**src/rtl/instr_fetch_if.sv**
```systemverilog
// Instruction-memory fetch channel: request/address out, word/ready back.
// The master modport is the fetch unit; the slave modport is the instruction memory.
interface instr_fetch_if #(
  parameter int unsigned XLEN = 64
);
  logic            imem_req;
  logic [XLEN-1:0] imem_addr;
  logic [31:0]     imem_rdata;
  logic            imem_ready;

  modport master (output imem_req, imem_addr, input imem_rdata, imem_ready);
  modport slave  (input imem_req, imem_addr, output imem_rdata, imem_ready);
endinterface

```
**src/rtl/instr_fetch_unit.sv**
```systemverilog
// Fetch stage feeding the control decoder: PC, ready-handshake fetch, instruction register.
// Define FETCH_TIMEOUT_EN to add a FETCH watchdog that faults after TIMEOUT_CYCLES wait cycles.
module instr_fetch_unit #(
  parameter int unsigned     XLEN           = 64,
  parameter logic [XLEN-1:0] RESET_PC       = '0,
  parameter logic [31:0]     NOP_INSTR      = 32'h0000_0013,
  parameter int unsigned     TIMEOUT_CYCLES = 16
) (
  input  logic            clk,
  input  logic            rst,
  instr_fetch_if.master   imem,
  input  logic            stall,
  input  logic            branch_taken,
  input  logic [XLEN-1:0] branch_target,
  output logic [XLEN-1:0] pc,
  output logic [31:0]     instr,
  output logic [6:0]      opcode,
  output logic            instr_valid,
  output logic            fetch_fault
);

  typedef enum logic [1:0] {S_IDLE, S_FETCH, S_ISSUE, S_HALT} state_e;

  state_e          state_q, state_d;
  logic [XLEN-1:0] pc_q, pc_d;
  logic [31:0]     instr_q, instr_d;
  logic            valid_q, valid_d;
  logic            fault_q, fault_d;

`ifdef FETCH_TIMEOUT_EN
  localparam int unsigned WD_W = $clog2(TIMEOUT_CYCLES + 1);
  logic [WD_W-1:0] wdog_q, wdog_d;
`endif

  always_comb begin
    // NOTE: every next-state signal gets a default before the case, so no path can infer a latch.
    state_d = state_q;
    pc_d    = pc_q;
    instr_d = instr_q;
    valid_d = valid_q;
    fault_d = fault_q;
`ifdef FETCH_TIMEOUT_EN
    wdog_d  = wdog_q;
`endif
    unique case (state_q)
      S_IDLE: begin
        state_d = S_FETCH;
`ifdef FETCH_TIMEOUT_EN
        wdog_d  = '0;
`endif
      end
      S_FETCH: begin
        if (imem.imem_ready) begin
          instr_d = imem.imem_rdata;
          valid_d = 1'b1;
          state_d = S_ISSUE;
        end
`ifdef FETCH_TIMEOUT_EN
        // A ready arriving on the limit cycle still captures; only a silent limit cycle faults.
        else if (wdog_q == WD_W'(TIMEOUT_CYCLES - 1)) begin
          fault_d = 1'b1;
          state_d = S_HALT;
        end else begin
          wdog_d = wdog_q + WD_W'(1);
        end
`endif
      end
      S_ISSUE: begin
        if (!stall) begin
          valid_d = 1'b0;
          if (branch_taken && (branch_target[1:0] != 2'b00)) begin
            fault_d = 1'b1;
            state_d = S_HALT;
          end else begin
            pc_d    = branch_taken ? branch_target : pc_q + XLEN'(4);
            state_d = S_FETCH;
`ifdef FETCH_TIMEOUT_EN
            wdog_d  = '0;
`endif
          end
        end
      end
      S_HALT: valid_d = 1'b0;
      default: state_d = S_HALT;
    endcase
  end

  // NOTE: sequential state uses non-blocking assignments so all flops update from pre-edge values.
  always_ff @(posedge clk or posedge rst) begin
    if (rst) begin
      state_q <= S_IDLE;
      pc_q    <= RESET_PC;
      instr_q <= NOP_INSTR;
      valid_q <= 1'b0;
      fault_q <= 1'b0;
`ifdef FETCH_TIMEOUT_EN
      wdog_q  <= '0;
`endif
    end else begin
      state_q <= state_d;
      pc_q    <= pc_d;
      instr_q <= instr_d;
      valid_q <= valid_d;
      fault_q <= fault_d;
`ifdef FETCH_TIMEOUT_EN
      wdog_q  <= wdog_d;
`endif
    end
  end

  assign imem.imem_req  = (state_q == S_FETCH);
  assign imem.imem_addr = pc_q;
  assign pc             = pc_q;
  assign instr          = instr_q;
  assign opcode         = instr_q[6:0];
  assign instr_valid    = valid_q;
  assign fetch_fault    = fault_q;

endmodule

```
**src/flat_wrapper.sv**
```systemverilog
// flat-port wrapper written by rule: the top's interface ports become plain ports
module instr_fetch_unit_flat 
#(
  parameter int unsigned     XLEN           = 64,
  parameter logic [XLEN-1:0] RESET_PC       = '0,
  parameter logic [31:0]     NOP_INSTR      = 32'h0000_0013,
  parameter int unsigned     TIMEOUT_CYCLES = 16
)
  (clk, rst, stall, branch_taken, branch_target, pc, instr, opcode, instr_valid, fetch_fault, imem_imem_req, imem_imem_addr, imem_imem_rdata, imem_imem_ready);
  instr_fetch_if #(.XLEN(XLEN)) imem_i ();
  input  logic clk;
  input  logic rst;
  input  logic stall;
  input  logic branch_taken;
  input  logic [XLEN-1:0] branch_target;
  output logic [XLEN-1:0] pc;
  output logic [31:0] instr;
  output logic [6:0] opcode;
  output logic instr_valid;
  output logic fetch_fault;
  output wire logic [$bits(imem_i.imem_req)-1:0] imem_imem_req;
  output wire logic [$bits(imem_i.imem_addr)-1:0] imem_imem_addr;
  input wire logic [$bits(imem_i.imem_rdata)-1:0] imem_imem_rdata;
  input wire logic [$bits(imem_i.imem_ready)-1:0] imem_imem_ready;
  assign imem_imem_req = imem_i.imem_req;
  assign imem_imem_addr = imem_i.imem_addr;
  assign imem_i.imem_rdata = imem_imem_rdata;
  assign imem_i.imem_ready = imem_imem_ready;
  instr_fetch_unit #(.XLEN(XLEN), .RESET_PC(RESET_PC), .NOP_INSTR(NOP_INSTR), .TIMEOUT_CYCLES(TIMEOUT_CYCLES)) u_core (.clk(clk), .rst(rst), .imem(imem_i), .stall(stall), .branch_taken(branch_taken), .branch_target(branch_target), .pc(pc), .instr(instr), .opcode(opcode), .instr_valid(instr_valid), .fetch_fault(fetch_fault));
endmodule
```
**config.mk**
```make
export PLATFORM = ihp-sg13g2
export DESIGN_NAME = instr_fetch_unit_flat
export DESIGN_NICKNAME = d
export VERILOG_FILES = /design/src/rtl/instr_fetch_if.sv /design/src/rtl/instr_fetch_unit.sv /design/src/flat_wrapper.sv
export SDC_FILE = /design/constraint.sdc
export NUM_CORES = 1
export LEC_CHECK = 0
export BUFFER_PORTS_ARGS = -buffer_cell sg13g2_buf_2
export CAP_MARGIN = 40
export CORE_ASPECT_RATIO = 0.75
export CORE_MARGIN = 22
export CORE_UTILIZATION = 50
export CTS_CLUSTER_SIZE = 6
export DETAILED_ROUTE_END_ITERATION = 8
export PLACE_DENSITY = 0.9
export SLEW_MARGIN = 20
export SYNTH_ARGS = -nofsm -noshare
export SYNTH_HDL_FRONTEND = slang
export SYNTH_SLANG_ARGS = --single-unit
```
**constraint.sdc**
```tcl
create_clock -name clk -period 2.25 [get_ports clk]
set_clock_uncertainty 0.05 [all_clocks]
set_input_delay 0 -clock clk [delete_from_list [all_inputs] [get_ports clk]]
set_output_delay 0 -clock clk [all_outputs]
set_load 0.02 [all_outputs]
```
==> impl_summary.md, run 1 <==
Final layout
The post-synthesis to final-layout area growth is 42.98%. Once layout is complete, the utilization of the core stands at around three quarters. Leaving out fill and tap cells, the most frequent cells in the layout are buf_2, dlygate4sd3_1, dfrbpq_1. Summing all non-filler instances in the final layout gives an area of 0.01499 sq mm. The final net count is 1130.

The repair_antennas step left the layout with diodes totalling 0. The share of final-layout standard cells stronger than drive strength 1 is 28.87%. The most common cell after layout, fill and taps aside is buf_2.

Setup path
Traced cell by cell, the critical path runs through nand4_1 -> or3_1 -> or4_1 -> buf_1 -> nor4_2 -> nand4_1 -> nand3_1. The critical register-to-register path startpoint is u_core.imem.imem_addr[3]$_DFFE_PP0P_. The critical path launch point type is a flip-flop. The cell repeated most along the worst path is nand4_1. The kind of capture point of the worst setup path is a flip-flop. The capturing instance or port of the critical path is u_core.imem.imem_addr[63]$_DFFE_PP0P_. The critical register-to-register path endpoint is u_core.imem.imem_addr[63]$_DFFE_PP0P_.

The arrival time of the worst setup path is 2.10 ns. Measured in cells, the most critical reg-to-reg path has a length of 7. The critical path class is reg2reg. The delay of the slowest critical-path stage is approximately 0.35 ns. The slack of the worst reg-to-reg path is 0.28 ns.

The worst-path maximum fanout is 8. In this run the worst setup path begins at u_core.imem.imem_addr[3]$_DFFE_PP0P_. The required arrival time at the worst endpoint is around 2.4 ns.

On the critical path, the stage with the largest delay is an instance of or4_1.

Routing
The count of nets left with antenna violations once routing finished came out at 0. The final routed wire length divided by cell count is between 30 and 40 microns. The first detailed-routing pass ran for 5 iterations.

The first-iteration detailed-routing DRC count is a little over 600. The via-per-instance ratio is approximately 6.3. The final routed DRC violation total is 0. The total via count after detailed routing is roughly 6600. The wire length reported by the detailed router is between 30000 and 40000 microns.

Die
The y dimension of the die is approximately 170 microns. The width of the die is about 210 microns. Once the floorplan was initialized, standard cells occupied about half of the core. The floorplan has 32 rows.

The die covers 0.03578 sq mm. The area of the core is 0.02021 sq mm. Across the placement rows, the number of tap cells is 0. The number of top-level pins is around 270.

Power and ir drop
For this design the static power due to leakage is between 400 and 500 nW. Combinational logic burns approximately 29% of the power. The proportion of total power due to net switching is 29.98%.

The post-layout total power is 7.445 mW. The internal portion of the total power is ~5.2 mW. The power density of the placed cells is between 400 and 500 mW/mm^2.

IR analysis of the VDD net gives a maximum drop of 7.221 mV. The clock network fraction of design power is between 20 and 25%. Of the total power, registers draw 49.1%. The switching power is 2.232 mW.

Timing
The worst slew margin relative to its limit is just over 80%. Setup repair after global routing left no endpoint under its margin. The final-report setup violation count is 0. The final period demand of the worst path is roughly 2.0 ns. The max-fanout violation count is 1. The portion of the clock cycle consumed by the worst path in the final layout is 87.65%. Timing would allow up to 507.1 MHz. The final hold violation count came to 0. The post-route setup TNS is 0 ns.

The pin slew with the least headroom to its limit is 0.4446 ns. The final number of max-transition violations is 0.

GRT
The global-route wire length before repair is about 50000 microns. Entering global routing, the biggest net connects 17 pins. Global routing used around an eighth of the available tracks across all layers.

The initial antenna violation count came to 0. The via count of the first global-routing pass is 6402. Global routing finished with a remaining overflow of 0.

CTS
The CTS clock-pin slew for the worst setup and hold paths is about 0.03 ns. The CTS tree is done. Clock tree synthesis inserted a total of 17 buffers. Post-CTS repair changed the size of 0 cells. The sink count of the clock tree is 100. In this run the post-CTS setup repair buffer count came out at 0.

The count of H-tree levels built during CTS is 4. The worst-case clock buffer depth is 2. In this run the clock root is driven by a buf_8. Clock latency on the worst-skew pair, taken at its later pin, is 0.30 ns.

Placed design
Once placement finished, the instance area stood at between 0.01 and 0.015 sq mm. The number of port buffers is 270. Routability-driven placement finished with a final weighted congestion of between 0.6 and 0.7. The placed wire-length estimate after detailed placement is around 24000 microns.

Run status
The final reports fail on fanout limit. The run finished, with violations left.

Yosys
Synthesis instantiated 31 different standard cells from the library. After synthesis the netlist holds a flip-flop and latch count of 100. The net count of the mapped netlist is 789.

Counting every instance in the synthesized netlist gives about 690. The sequential-to-total area share from yosys stat is 46.73%. The cell area that synthesis handed to floorplanning was 0.01049 sq mm.

For this run, the number of Yosys warnings is 1. The mean instance size in the synthesized netlist is roughly 15 sq um. In the synthesized netlist the dominant register cell turns out to be dfrbpq_1.

Min path
The min-delay analysis places its worst path in the category in2reg.

Flow run
The max-cap check violation count is 0.
## layout make-up
class / count / area, sq um
Clock buffer: 17 / 749.3
Clock inverter: 12 / 65.32
Fill cell: 865 / 5213
Inverter: 37 / 201.4
Multi-Input combinational cell: 430 / 4454
Sequential cell: 100 / 4899
Timing Repair Buffer: 443 / 4623
## cell usage after synthesis, types with 10 or more instances
library cell	n	area, sq um
nand4_1	27	293.9
or2_1	10	90.72
o21ai_1	57	517.1
nand3_1	54	489.9
buf_1	109	791.1
nand2_1	48	348.4
dfrbpq_1	100	4899
nor4_1	10	108.9
and2_1	10	90.72
mux2_1	30	544.3
a21oi_1	38	344.7
nor3_1	33	299.4
nor2_1	20	145.2
a22oi_1	27	292.9
inv_1	37	201.4
nand3b_1	11	139.7
## kinds of logic after synthesis
| family | count (synthesis) | share of synthesized area [%] |
|---|---|---|
| buf+inv | 158 | 10.80 |
| xor+xnor | 3 | 0.4153 |
| flops | 100 | 46.73 |
| simple gates | 260 | 23.88 |
| mux | 30 | 5.192 |
| compound gates | 137 | 12.99 |
## stage by stage
stage	cells	hold WS [ns]	setup slack, ns
after CTS	1039	0.1256	0.3458
final	1039	0.1504	0.2779
after global placement	910	0.08231	0.4698
after floorplan	688	0.02212	0.2704
after detailed placement	910	0.09489	0.3732
after global routing	1039	0.1389	0.1690
## repair_timing
item,CTS,global route
setup endpoints to repair,0,0
hold endpoints to repair,99,0
hold buffers,100,0
## layer usage
layer	wire (microns)	vias to the layer above	track usage, %
Metal1	-	3141	-
Metal2	17870	3093	32.93
Metal3	13850	309	17.70
Metal4	1653	10	0.3524
Metal5	49	-	0.01940
## power groups by stage
| stage | Clock, mW | Sequential [mW] | Combinational (mW) |
|---|---|---|---|
| after detailed placement | 0 | 3.65 | 2.04 |
| after global routing | 1.71 | 3.72 | 2.30 |
| after floorplan | 0 | 3.87 | 0.897 |
| final | 1.63 | 3.66 | 2.16 |
| after global placement | 0 | 3.62 | 2.01 |
| after CTS | 1.64 | 3.64 | 2.15 |
## flip-flops by register name, indices dropped and copies added (netlist names)
name and flops:
u_core.state_q 2, u_core.instr_valid 1, u_core.fetch_fault 1, u_core.imem.imem_addr 64, u_core.instr 32
## worst max-delay path, delay by kind of cell (launching register included)
| family | cells | cell delay [ns] |
|---|---|---|
| and+or+nand+nor | 6 | 1.36 |
| DFF | 1 | 0.27 |
| buffers and inverters | 1 | 0.16 |
## worst min-delay path by stage
stage	from	endpoint	depth (start not counted)
after floorplan	imem_imem_rdata[0]	u_core.instr[0]$_DFFE_PP1P_	1
after global placement	imem_imem_rdata[1]	u_core.instr[1]$_DFFE_PP1P_	2
after detailed placement	imem_imem_rdata[1]	u_core.instr[1]$_DFFE_PP1P_	2
after CTS	imem_imem_rdata[1]	u_core.instr[1]$_DFFE_PP1P_	3
after global routing	imem_imem_rdata[1]	u_core.instr[1]$_DFFE_PP1P_	3
final	imem_imem_rdata[1]	u_core.instr[1]$_DFFE_PP1P_	3
Power figures use the tool's default switching activity.
==> inputs of run 2 (changes only) <==
--- a/config.mk
+++ b/config.mk
@@ -5,14 +5,16 @@
 export SDC_FILE = /design/constraint.sdc
 export NUM_CORES = 1
 export LEC_CHECK = 0
+export ABC_AREA = 1
 export BUFFER_PORTS_ARGS = -buffer_cell sg13g2_buf_2
 export CAP_MARGIN = 40
 export CORE_ASPECT_RATIO = 0.75
 export CORE_MARGIN = 22
-export CORE_UTILIZATION = 50
+export CORE_UTILIZATION = 49
 export CTS_CLUSTER_SIZE = 6
 export DETAILED_ROUTE_END_ITERATION = 8
 export PLACE_DENSITY = 0.9
+export SKIP_LAST_GASP = 1
 export SLEW_MARGIN = 20
 export SYNTH_ARGS = -nofsm -noshare
 export SYNTH_HDL_FRONTEND = slang
==> impl_summary.md, run 2 <==
GRT
The via count of the first global-routing pass came to 6268 (was 6402). The largest net degree at the start of global routing came to 17 (unchanged). The overall fraction of global-route tracks in use is 11.78% (was 12.27%). The residual overflow from global routing is 0 (unchanged). The initial antenna violation count is 0 (unchanged). The global-route wire length before repair is 47100 microns (was 49230 microns).

Timing
The max-fanout violation count is 1 (unchanged). The top achievable clock speed is 421.9 MHz (was 507.1 MHz). The portion of the clock cycle consumed by the worst path in the final layout is 105.3% (was 87.65%). The final hold violation count was 0 (unchanged). The final-report setup violation count is 28 (was 0). The worst setup slack after layout is -0.1203 ns (was 0.2779 ns). The final period demand of the worst path is 2.370 ns (was 1.972 ns).

The final number of max-transition violations is 0 (unchanged). The pin slew with the least headroom to its limit is 0.3597 ns (was 0.4446 ns). RSZ-0062 raised after global routing: true (was false). The worst slew margin relative to its limit is 85.65% (was 82.27%).

Yosys
The primary flip-flop cell chosen by synthesis mapping is dfrbpq_1 (unchanged). Ranking of synthesized cells by instance count: nand2_1, dfrbpq_1, buf_1 (was buf_1, dfrbpq_1, o21ai_1). The register bit count reported by yosys is 100 (unchanged). The net count of the mapped netlist is 786 (was 789). The largest area contributor in the netlist is dfrbpq_1 (unchanged). Main area contributors after synthesis: dfrbpq_1, nand2_1, buf_1 (was dfrbpq_1, buf_1, mux2_1). The count of unique library cells instantiated by Yosys came to 26 (was 31).

The number of warning messages in the yosys log is 1 (unchanged). The gate count after technology mapping came to 685 (was 688). The mean instance size in the synthesized netlist is 14.62 sq um (was 15.24 sq um). The share of the synthesized area in the top cell type is 48.92% (was 46.73%). The cell area after technology mapping is 0.01002 sq mm (was 0.01049 sq mm).

The most instantiated library cell after synthesis is nand2_1 (was buf_1). The sequential-to-total area share from yosys stat is 48.92% (was 46.73%).

Power and ir drop
The proportion of total power due to net switching is 33.94% (was 29.98%). The sequential cell fraction of total power was 45.7% (was 49.1%). The power density of the placed cells was 594.2 mW/mm^2 (was 496.6 mW/mm^2). The highest ir drop seen on vdd was 8.127 mV (was 7.221 mV). The logic gate share of total power was 36.3% (was 29.0%). The clock network fraction of design power is 18.0% (was 21.9%). The internal power summed over all cells was 5.969 mW (was 5.213 mW). The static leakage was 446.6 nW (was 461.1 nW).

The switching power is 3.068 mW (was 2.232 mW).

Routing
The final routed DRC violation total is 0 (unchanged). The total iterations of the first detailed-routing run came to 4 (was 5). The total length of routed Metal3 wires is 12950 microns (was 13850 microns). The length of routed Metal4 wiring was 2453 microns (was 1653 microns).

The first-iteration detailed-routing DRC count is 502 (was 609). The final routed wire length divided by cell count is 30.12 microns (was 32.17 microns). The total via count after detailed routing is 6611 (was 6553). The count of antenna-violating nets left after detailed routing came to 0 (unchanged).

The wire length reported by the detailed router was 33100 microns (was 33430 microns). The via-per-instance ratio is 6.015 (was 6.307). The post-route Metal2 wirelength came to 17680 microns (was 17870 microns).

Setup path
The kind of capture point of the worst setup path is a flip-flop (unchanged). The worst-path maximum fanout is 6 (was 8). The arrival time of the worst setup path is 2.50 ns (was 2.10 ns). The critical path class is reg2reg (unchanged).

The required arrival time at the worst endpoint was 2.38 ns (about the same). The critical path launch point type is a flip-flop (unchanged).

Die
The die outline area is 0.03509 sq mm (was 0.03578 sq mm). The tapcell count is 0 (unchanged). The effective utilization at floorplan was 50.30% (was 51.89%). The width of the die is 209.1 microns (was 211.2 microns).

The number of top-level pins is 271 (unchanged). The cell row count was 32 (unchanged). The y dimension of the die is 167.8 microns (was 169.4 microns). The area of the core is 0.01991 sq mm (was 0.02021 sq mm).

Final layout
The most common cell after layout, fill and taps aside is buf_2 (unchanged). The share of final-layout standard cells stronger than drive strength 1 is 33.12% (was 28.87%). The utilization of the core after routing is 76.37% (was 74.20%). The number of flip-flops under the largest register name is 64 (unchanged). The final net count is 1190 (was 1130).

Most used cells in the layout excluding fill and tap cells: buf_2, dlygate4sd3_1, dfrbpq_1 (unchanged). The number of diodes added for antenna fixing came to 0 (unchanged). The post-synthesis to final-layout area growth was 51.82% (was 42.98%).

CTS
The CTS tree was done (unchanged). The CTS root buffer is buf_8 (unchanged). The count of H-tree levels built during CTS is 4 (unchanged). The CTS clock-pin slew for the worst setup and hold paths was 0.03 ns (about the same). The latest clock arrival within the worst-skew pair is 0.30 ns (about the same). The CTS buffer count is 17 (unchanged). The sink count of the clock tree is 100 (unchanged).

The worst-case clock buffer depth came to 2 (unchanged).

Placed design
The final weighted congestion of routability-driven global placement is 0.6021 (was 0.6005). The number of port buffers came to 270 (unchanged). The placed wire-length estimate after detailed placement was 23640 microns (was 24490 microns). The worst setup slack after placement is -0.2043 ns (was 0.3732 ns).

Run status
Run status: finished with violations (unchanged). Violated checks: fanout limit, setup timing (was fanout limit).

Min path
The class of the most critical hold timing path was in2reg (unchanged).

Flow run
The max-cap check violation count is 0 (unchanged).
run 2: changes by cell type in the layout (fill, tap and decap cells not counted), sizes merged, moves of 10 or more:
| cell | delta |
|---|---|
| nor3 | -19 |
| a22oi | +33 |
| inv | +53 |
| nor2 | +15 |
| and2 | -10 |
| a21oi | -15 |
| nand4 | -15 |
| nand3 | -18 |
| nand3b | -10 |
| nand2 | +59 |
| buf | +33 |
run 2: path summary, 6_finish.rpt:
check / from / cells after the start / slack [ns] / end
hold / removal: branch_target[0] / 8 / 0.14 / u_core.imem.imem_addr[3]$_DFFE_PP0P_
max in group asynchronous: rst / 6 / 1.01 / u_core.imem.imem_addr[41]$_DFFE_PP0P_
hold reg to reg: u_core.fetch_fault$_DFFE_PP0P_ / 1 / 0.24 / u_core.fetch_fault$_DFFE_PP0P_
min in group asynchronous: rst / 3 / 0.35 / u_core.instr[22]$_DFFE_PP0P_
setup / recovery: u_core.imem.imem_addr[4]$_DFFE_PP0P_ / 17 / -0.12 / u_core.imem.imem_addr[62]$_DFFE_PP0P_
setup reg to reg: u_core.imem.imem_addr[4]$_DFFE_PP0P_ / 17 / -0.12 / u_core.imem.imem_addr[62]$_DFFE_PP0P_
run 2: cell families (layout without fill, tap and decap cells):
family                    after synthesis  in the layout  synth area share [%]
AOI/OAI and AO/OA                     132            132                 13.06
xor gates and xnor gates                1              1                0.1449
buffers and inverters                 185            599                 12.21
DFF                                   100            100                 48.92
muxes                                  29             29                 5.254
and+or+nand+nor                       238            238                 20.42
run 2: metrics by stage:
stage / setup TNS [ns] / std cells / hold WS, ns / instance area (sq um) / power, mW
6_report: -1.735 / 1099 / 0.1431 / 15210 / 9.037
2_1_floorplan: 0 / 685 / 0.03146 / 10020 / 5.821
3_5_place_dp: -1.116 / 927 / 0.1046 / 12230 / 7.144
5_1_grt: -6.263 / 1099 / 0.1556 / 15210 / 9.419
3_3_place_gp: 0 / 927 / 0.1051 / 12230 / 7.030
4_1_cts: -0.1450 / 1076 / 0.1035 / 14890 / 8.957
run 2: layer usage:
layer | GRT usage, % | part of all wire (%) | up-vias
Metal5 | 0 | 0.045 | -
Metal4 | 0.8580 | 7.4 | 4
Metal3 | 16.41 | 39 | 374
Metal2 | 31.86 | 53 | 3104
Metal1 | - | - | 3129
run 2: power groups by stage:
stage	clock network, mW	registers (mW)	logic [mW]
detailed placement	0	4.12	3.03
CTS	1.64	4.10	3.22
global route	1.71	4.20	3.51
global placement	0	4.07	2.96
floorplan	0	4.36	1.46
finish	1.63	4.13	3.28
run 2: worst max-delay path: stages (launching register included):
cell	delay [ns]
dfrbpq_1	0.18
nand3_1	0.14
nor3_2	0.14
nand4_1	0.17
nor3_2	0.14
nand4_1	0.11
buf_2	0.11
nor3_2	0.13
nand4_1	0.17
nor3_2	0.11
nand4_1	0.14
buf_2	0.14
nor3_2	0.13
buf_8	0.11
nand4_1	0.11
nand2_1	0.07
nand2_2	0.06
nand2_2	0.03
run 2: timing repair:
| action | CTS | global route |
|---|---|---|
| hold buffers | 104 | 0 |
| pin swaps | 6 | 29 |
| setup endpoints to repair | 24 | 40 |
| gates cloned | 0 | 0 |
| hold endpoints to repair | 100 | 0 |
| gates resized for setup | 6 | 46 |
| setup buffers | 16 | 26 |
run 2: cell type report:
| cell class | count | area (sq um) |
|---|---|---|
| clock inverter | 12 | 65.32 |
| inverter | 90 | 518.9 |
| timing repair buffer | 480 | 4955 |
| clock buffer | 17 | 749.3 |
| sequential | 100 | 4904 |
| fill | 781 | 4707 |
| multi-input combinational | 400 | 4015 |
==> inputs of run 3 (changes only) <==
--- a/config.mk
+++ b/config.mk
@@ -10,10 +10,12 @@
 export CAP_MARGIN = 40
 export CORE_ASPECT_RATIO = 0.75
 export CORE_MARGIN = 22
-export CORE_UTILIZATION = 49
+export CORE_UTILIZATION = 50
+export CTS_BUF_LIST = sg13g2_buf_8
+export CTS_CLUSTER_DIAMETER = 40
 export CTS_CLUSTER_SIZE = 6
 export DETAILED_ROUTE_END_ITERATION = 8
-export PLACE_DENSITY = 0.9
+export PLACE_DENSITY = 0.91
 export SKIP_LAST_GASP = 1
 export SLEW_MARGIN = 20
 export SYNTH_ARGS = -nofsm -noshare
==> impl_summary.md, run 3 (same netlist as run 2, synthesis figures left out) <==
Setup path
Cells along the critical path: inv_2 -> nor3_2 -> nand4_1 -> nor3_2 -> nand4_1 -> nor3_2 -> nand4_1 -> nor3_2 -> nand4_1 -> buf_2 -> nor3_2 -> buf_2 -> nand3_1 -> nand2b_1 -> nand3_1 -> nand2_1 (was nand3_1 -> nor3_2 -> nand4_1 -> nor3_2 -> nand4_1 -> buf_2 -> nor3_2 -> nand4_1 -> nor3_2 -> nand4_1 -> buf_2 -> nor3_2 -> buf_8 -> nand4_1 -> nand2_1 -> nand2_2 -> nand2_2). The critical path launch point type is a flip-flop (unchanged). Among the stages of the critical path, the cell type that occurs most often is nor3_2. The required arrival time at the worst endpoint is 2.32 ns (was 2.38 ns). The worst-path maximum fanout is 4 (was 6). The critical register-to-register path endpoint is u_core.imem.imem_addr[63]$_DFFE_PP0P_ (was u_core.imem.imem_addr[62]$_DFFE_PP0P_). The arrival time of the worst setup path is 2.31 ns (was 2.50 ns).

The critical path class is reg2reg (unchanged). The capturing instance or port of the critical path is u_core.imem.imem_addr[63]$_DFFE_PP0P_ (was u_core.imem.imem_addr[62]$_DFFE_PP0P_). The highest-delay cell along the critical path is dfrbpq_1 (unchanged). The critical path startpoint is u_core.imem.imem_addr[5]$_DFFE_PP0P_ (was u_core.imem.imem_addr[4]$_DFFE_PP0P_). The delay of the slowest critical-path stage is 0.22 ns (was 0.18 ns). The critical register-to-register path startpoint is u_core.imem.imem_addr[5]$_DFFE_PP0P_ (was u_core.imem.imem_addr[4]$_DFFE_PP0P_). The slack of the worst reg-to-reg path came to 0.009 ns (was -0.12 ns). The number of cells on the worst reg-to-reg path was 16 (was 17). The kind of capture point of the worst setup path is a flip-flop (unchanged).

Final layout
The number of diodes added for antenna fixing is 0 (unchanged). The post-synthesis to final-layout area growth is 46.30% (was 51.82%). The register area was 0.004904 sq mm (unchanged). The filler cell count is 838 (was 781).

The final net count is 1173 (was 1190). The utilization of the core after routing is 74.24% (was 76.37%). The share of final-layout standard cells stronger than drive strength 1 is 32.44% (was 33.12%).

The most common cell after layout, fill and taps aside is buf_2 (unchanged). The final standard cell area without fillers came to 0.01465 sq mm (was 0.01521 sq mm). The area of the multi-input gates came to 0.003999 sq mm (was 0.004015 sq mm). The final instance count without filler cells is 1082 (was 1099).

The number of flip-flops under the largest register name is 64 (unchanged). Most used cells in the layout excluding fill and tap cells: buf_2, dlygate4sd3_1, dfrbpq_1 (unchanged).

Power and ir drop
The static leakage is 449.0 nW (was 446.6 nW). The post-layout total power was 8.352 mW (was 9.037 mW). The highest ir drop seen on vdd is 8.176 mV (was 8.127 mV). The logic gate share of total power came to 38.7% (was 36.3%).

The switching power is 2.910 mW (was 3.068 mW). The sequential cell fraction of total power is 49.1% (was 45.7%). The proportion of total power due to net switching is 34.84% (was 33.94%). The clock network fraction of design power is 12.2% (was 18.0%). The power density of the placed cells is 569.9 mW/mm^2 (was 594.2 mW/mm^2). The internal power summed over all cells is 5.442 mW (was 5.969 mW).

Min path
The class of the most critical hold timing path is in2async (was in2reg).

Run status
Run status: finished with violations (unchanged). Violated checks: fanout limit (was fanout limit, setup timing).

Flow run
The max-cap check violation count is 0 (unchanged).

GRT
The via count of the first global-routing pass is 6150 (was 6268). The largest net degree at the start of global routing came to 17 (unchanged). The global-route wire length before repair came to 44940 microns (was 47100 microns). The overall fraction of global-route tracks in use is 11.47% (was 11.78%).

The initial antenna violation count is 0 (unchanged). The residual overflow from global routing came to 0 (unchanged).

Placed design
The instance area at placement is 0.01221 sq mm (was 0.01223 sq mm). The placed wire-length estimate after detailed placement is 22580 microns (was 23640 microns). The final weighted congestion of routability-driven global placement is 0.6018 (was 0.6021). The number of port buffers is 270 (unchanged). The placed instance count was 924 (was 927). The worst setup slack after placement was -0.09756 ns (was -0.2043 ns).

Timing
The top achievable clock speed is 446.2 MHz (was 421.9 MHz). The final hold violation count was 0 (unchanged). The max-fanout violation count came to 1 (unchanged). The pin slew with the least headroom to its limit came to 0.3252 ns (was 0.3597 ns).

The final period demand of the worst path is 2.241 ns (was 2.370 ns). The worst slack on hold paths is 0.05688 ns (was 0.1431 ns). The worst slew margin relative to its limit is 87.03% (was 85.65%). RSZ-0062 raised after global routing: true (unchanged). The portion of the clock cycle consumed by the worst path in the final layout came to 99.61% (was 105.3%).

The worst setup slack after layout is 0.008714 ns (was -0.1203 ns). The final-report setup violation count is 0 (was 28). The final number of max-transition violations is 0 (unchanged). The post-route setup TNS is 0 ns (was -1.735 ns).

Routing
The final routed DRC violation total is 0 (unchanged). The wire length reported by the detailed router came to 30820 microns (was 33100 microns). The first-iteration detailed-routing DRC count is 373 (was 502). The count of antenna-violating nets left after detailed routing is 0 (unchanged).

The final routed wire length divided by cell count is 28.49 microns (was 30.12 microns). The total via count after detailed routing is 6265 (was 6611). The total iterations of the first detailed-routing run is 5 (was 4). The via-per-instance ratio came to 5.790 (was 6.015).

Die
The tapcell count is 0 (unchanged). The number of top-level pins came to 271 (unchanged). The area of the core is 0.01974 sq mm (was 0.01991 sq mm).

The width of the die is 207.4 microns (was 209.1 microns). The die outline area is 0.03456 sq mm (was 0.03509 sq mm). The effective utilization at floorplan came to 50.74% (was 50.30%). The y dimension of the die came to 166.6 microns (was 167.8 microns). The cell row count came to 32 (unchanged).

CTS
The sink count of the clock tree is 100 (unchanged). The worst-case clock buffer depth came to 2 (unchanged). The CTS tree is done (unchanged). The count of H-tree levels built during CTS came to 4 (unchanged). The CTS buffer count is 17 (unchanged).

The latest clock arrival within the worst-skew pair came to 0.23 ns (was 0.30 ns). The CTS clock-pin slew for the worst setup and hold paths came to 0.04 ns (was 0.03 ns). The CTS root buffer is buf_8 (unchanged).
run 3: cell types whose count changed in the layout (fill, tap and decap cells not counted), sizes merged:
| cell | previous run | this run |
|---|---|---|
| dlygate4sd3 | 104 | 100 |
| buf | 393 | 380 |
run 3: cell type report:
cell class	count	area share (%)
Timing Repair Buffer	463	32.61
Sequential cell	100	33.47
Clock inverter	12	0.4457
Multi-Input combinational cell	400	27.29
Clock buffer	17	2.736
Inverter	90	3.454
run 3: worst max-delay path, delay by kind of cell (launching register included):
kind          cells  cell delay (ns)
flops             1             0.22
simple gates     13             1.52
buf+inv           3             0.34
run 3: layer usage:
metal   global-route usage, %  share of wire (%)  up-vias  wire, microns
Metal5                      0               0.12        -             38
Metal4                 0.4067                5.4        3           1667
Metal3                  16.85                 41      287          12530
Metal2                  30.08                 54     2882          16580
Metal1                      -                  -     3093              -
run 3: power groups by stage:
stage	clock [mW]	sequential, mW	combinational [mW]
floorplan	0	4.36	1.46
global placement	0	4.07	2.96
detailed placement	0	4.10	3.01
CTS	1.03	4.08	3.17
global route	1.10	4.19	3.46
finish	1.02	4.10	3.23
run 3: worst min-delay path by stage:
stage | cells past startpoint | from | slack [ns] | endpoint
floorplan | 1 | imem_imem_rdata[0] | 0.03 | u_core.instr[0]$_DFFE_PP1P_
global placement | 2 | imem_imem_rdata[4] | 0.09 | u_core.instr[4]$_DFFE_PP1P_
detailed placement | 2 | imem_imem_rdata[4] | 0.10 | u_core.instr[4]$_DFFE_PP1P_
CTS | 2 | rst | 0.03 | u_core.instr[23]$_DFFE_PP0P_
global route | 2 | rst | 0.04 | u_core.instr[23]$_DFFE_PP0P_
finish | 2 | rst | 0.06 | u_core.instr[23]$_DFFE_PP0P_
run 3: repair_timing:
action,4_1_cts,5_1_grt
gates resized for setup,4,30
pin swaps,7,16
setup buffers,17,18
hold endpoints to repair,97,0
hold buffers,100,0
cloned,0,0
endpoints found under the setup margin,8,35
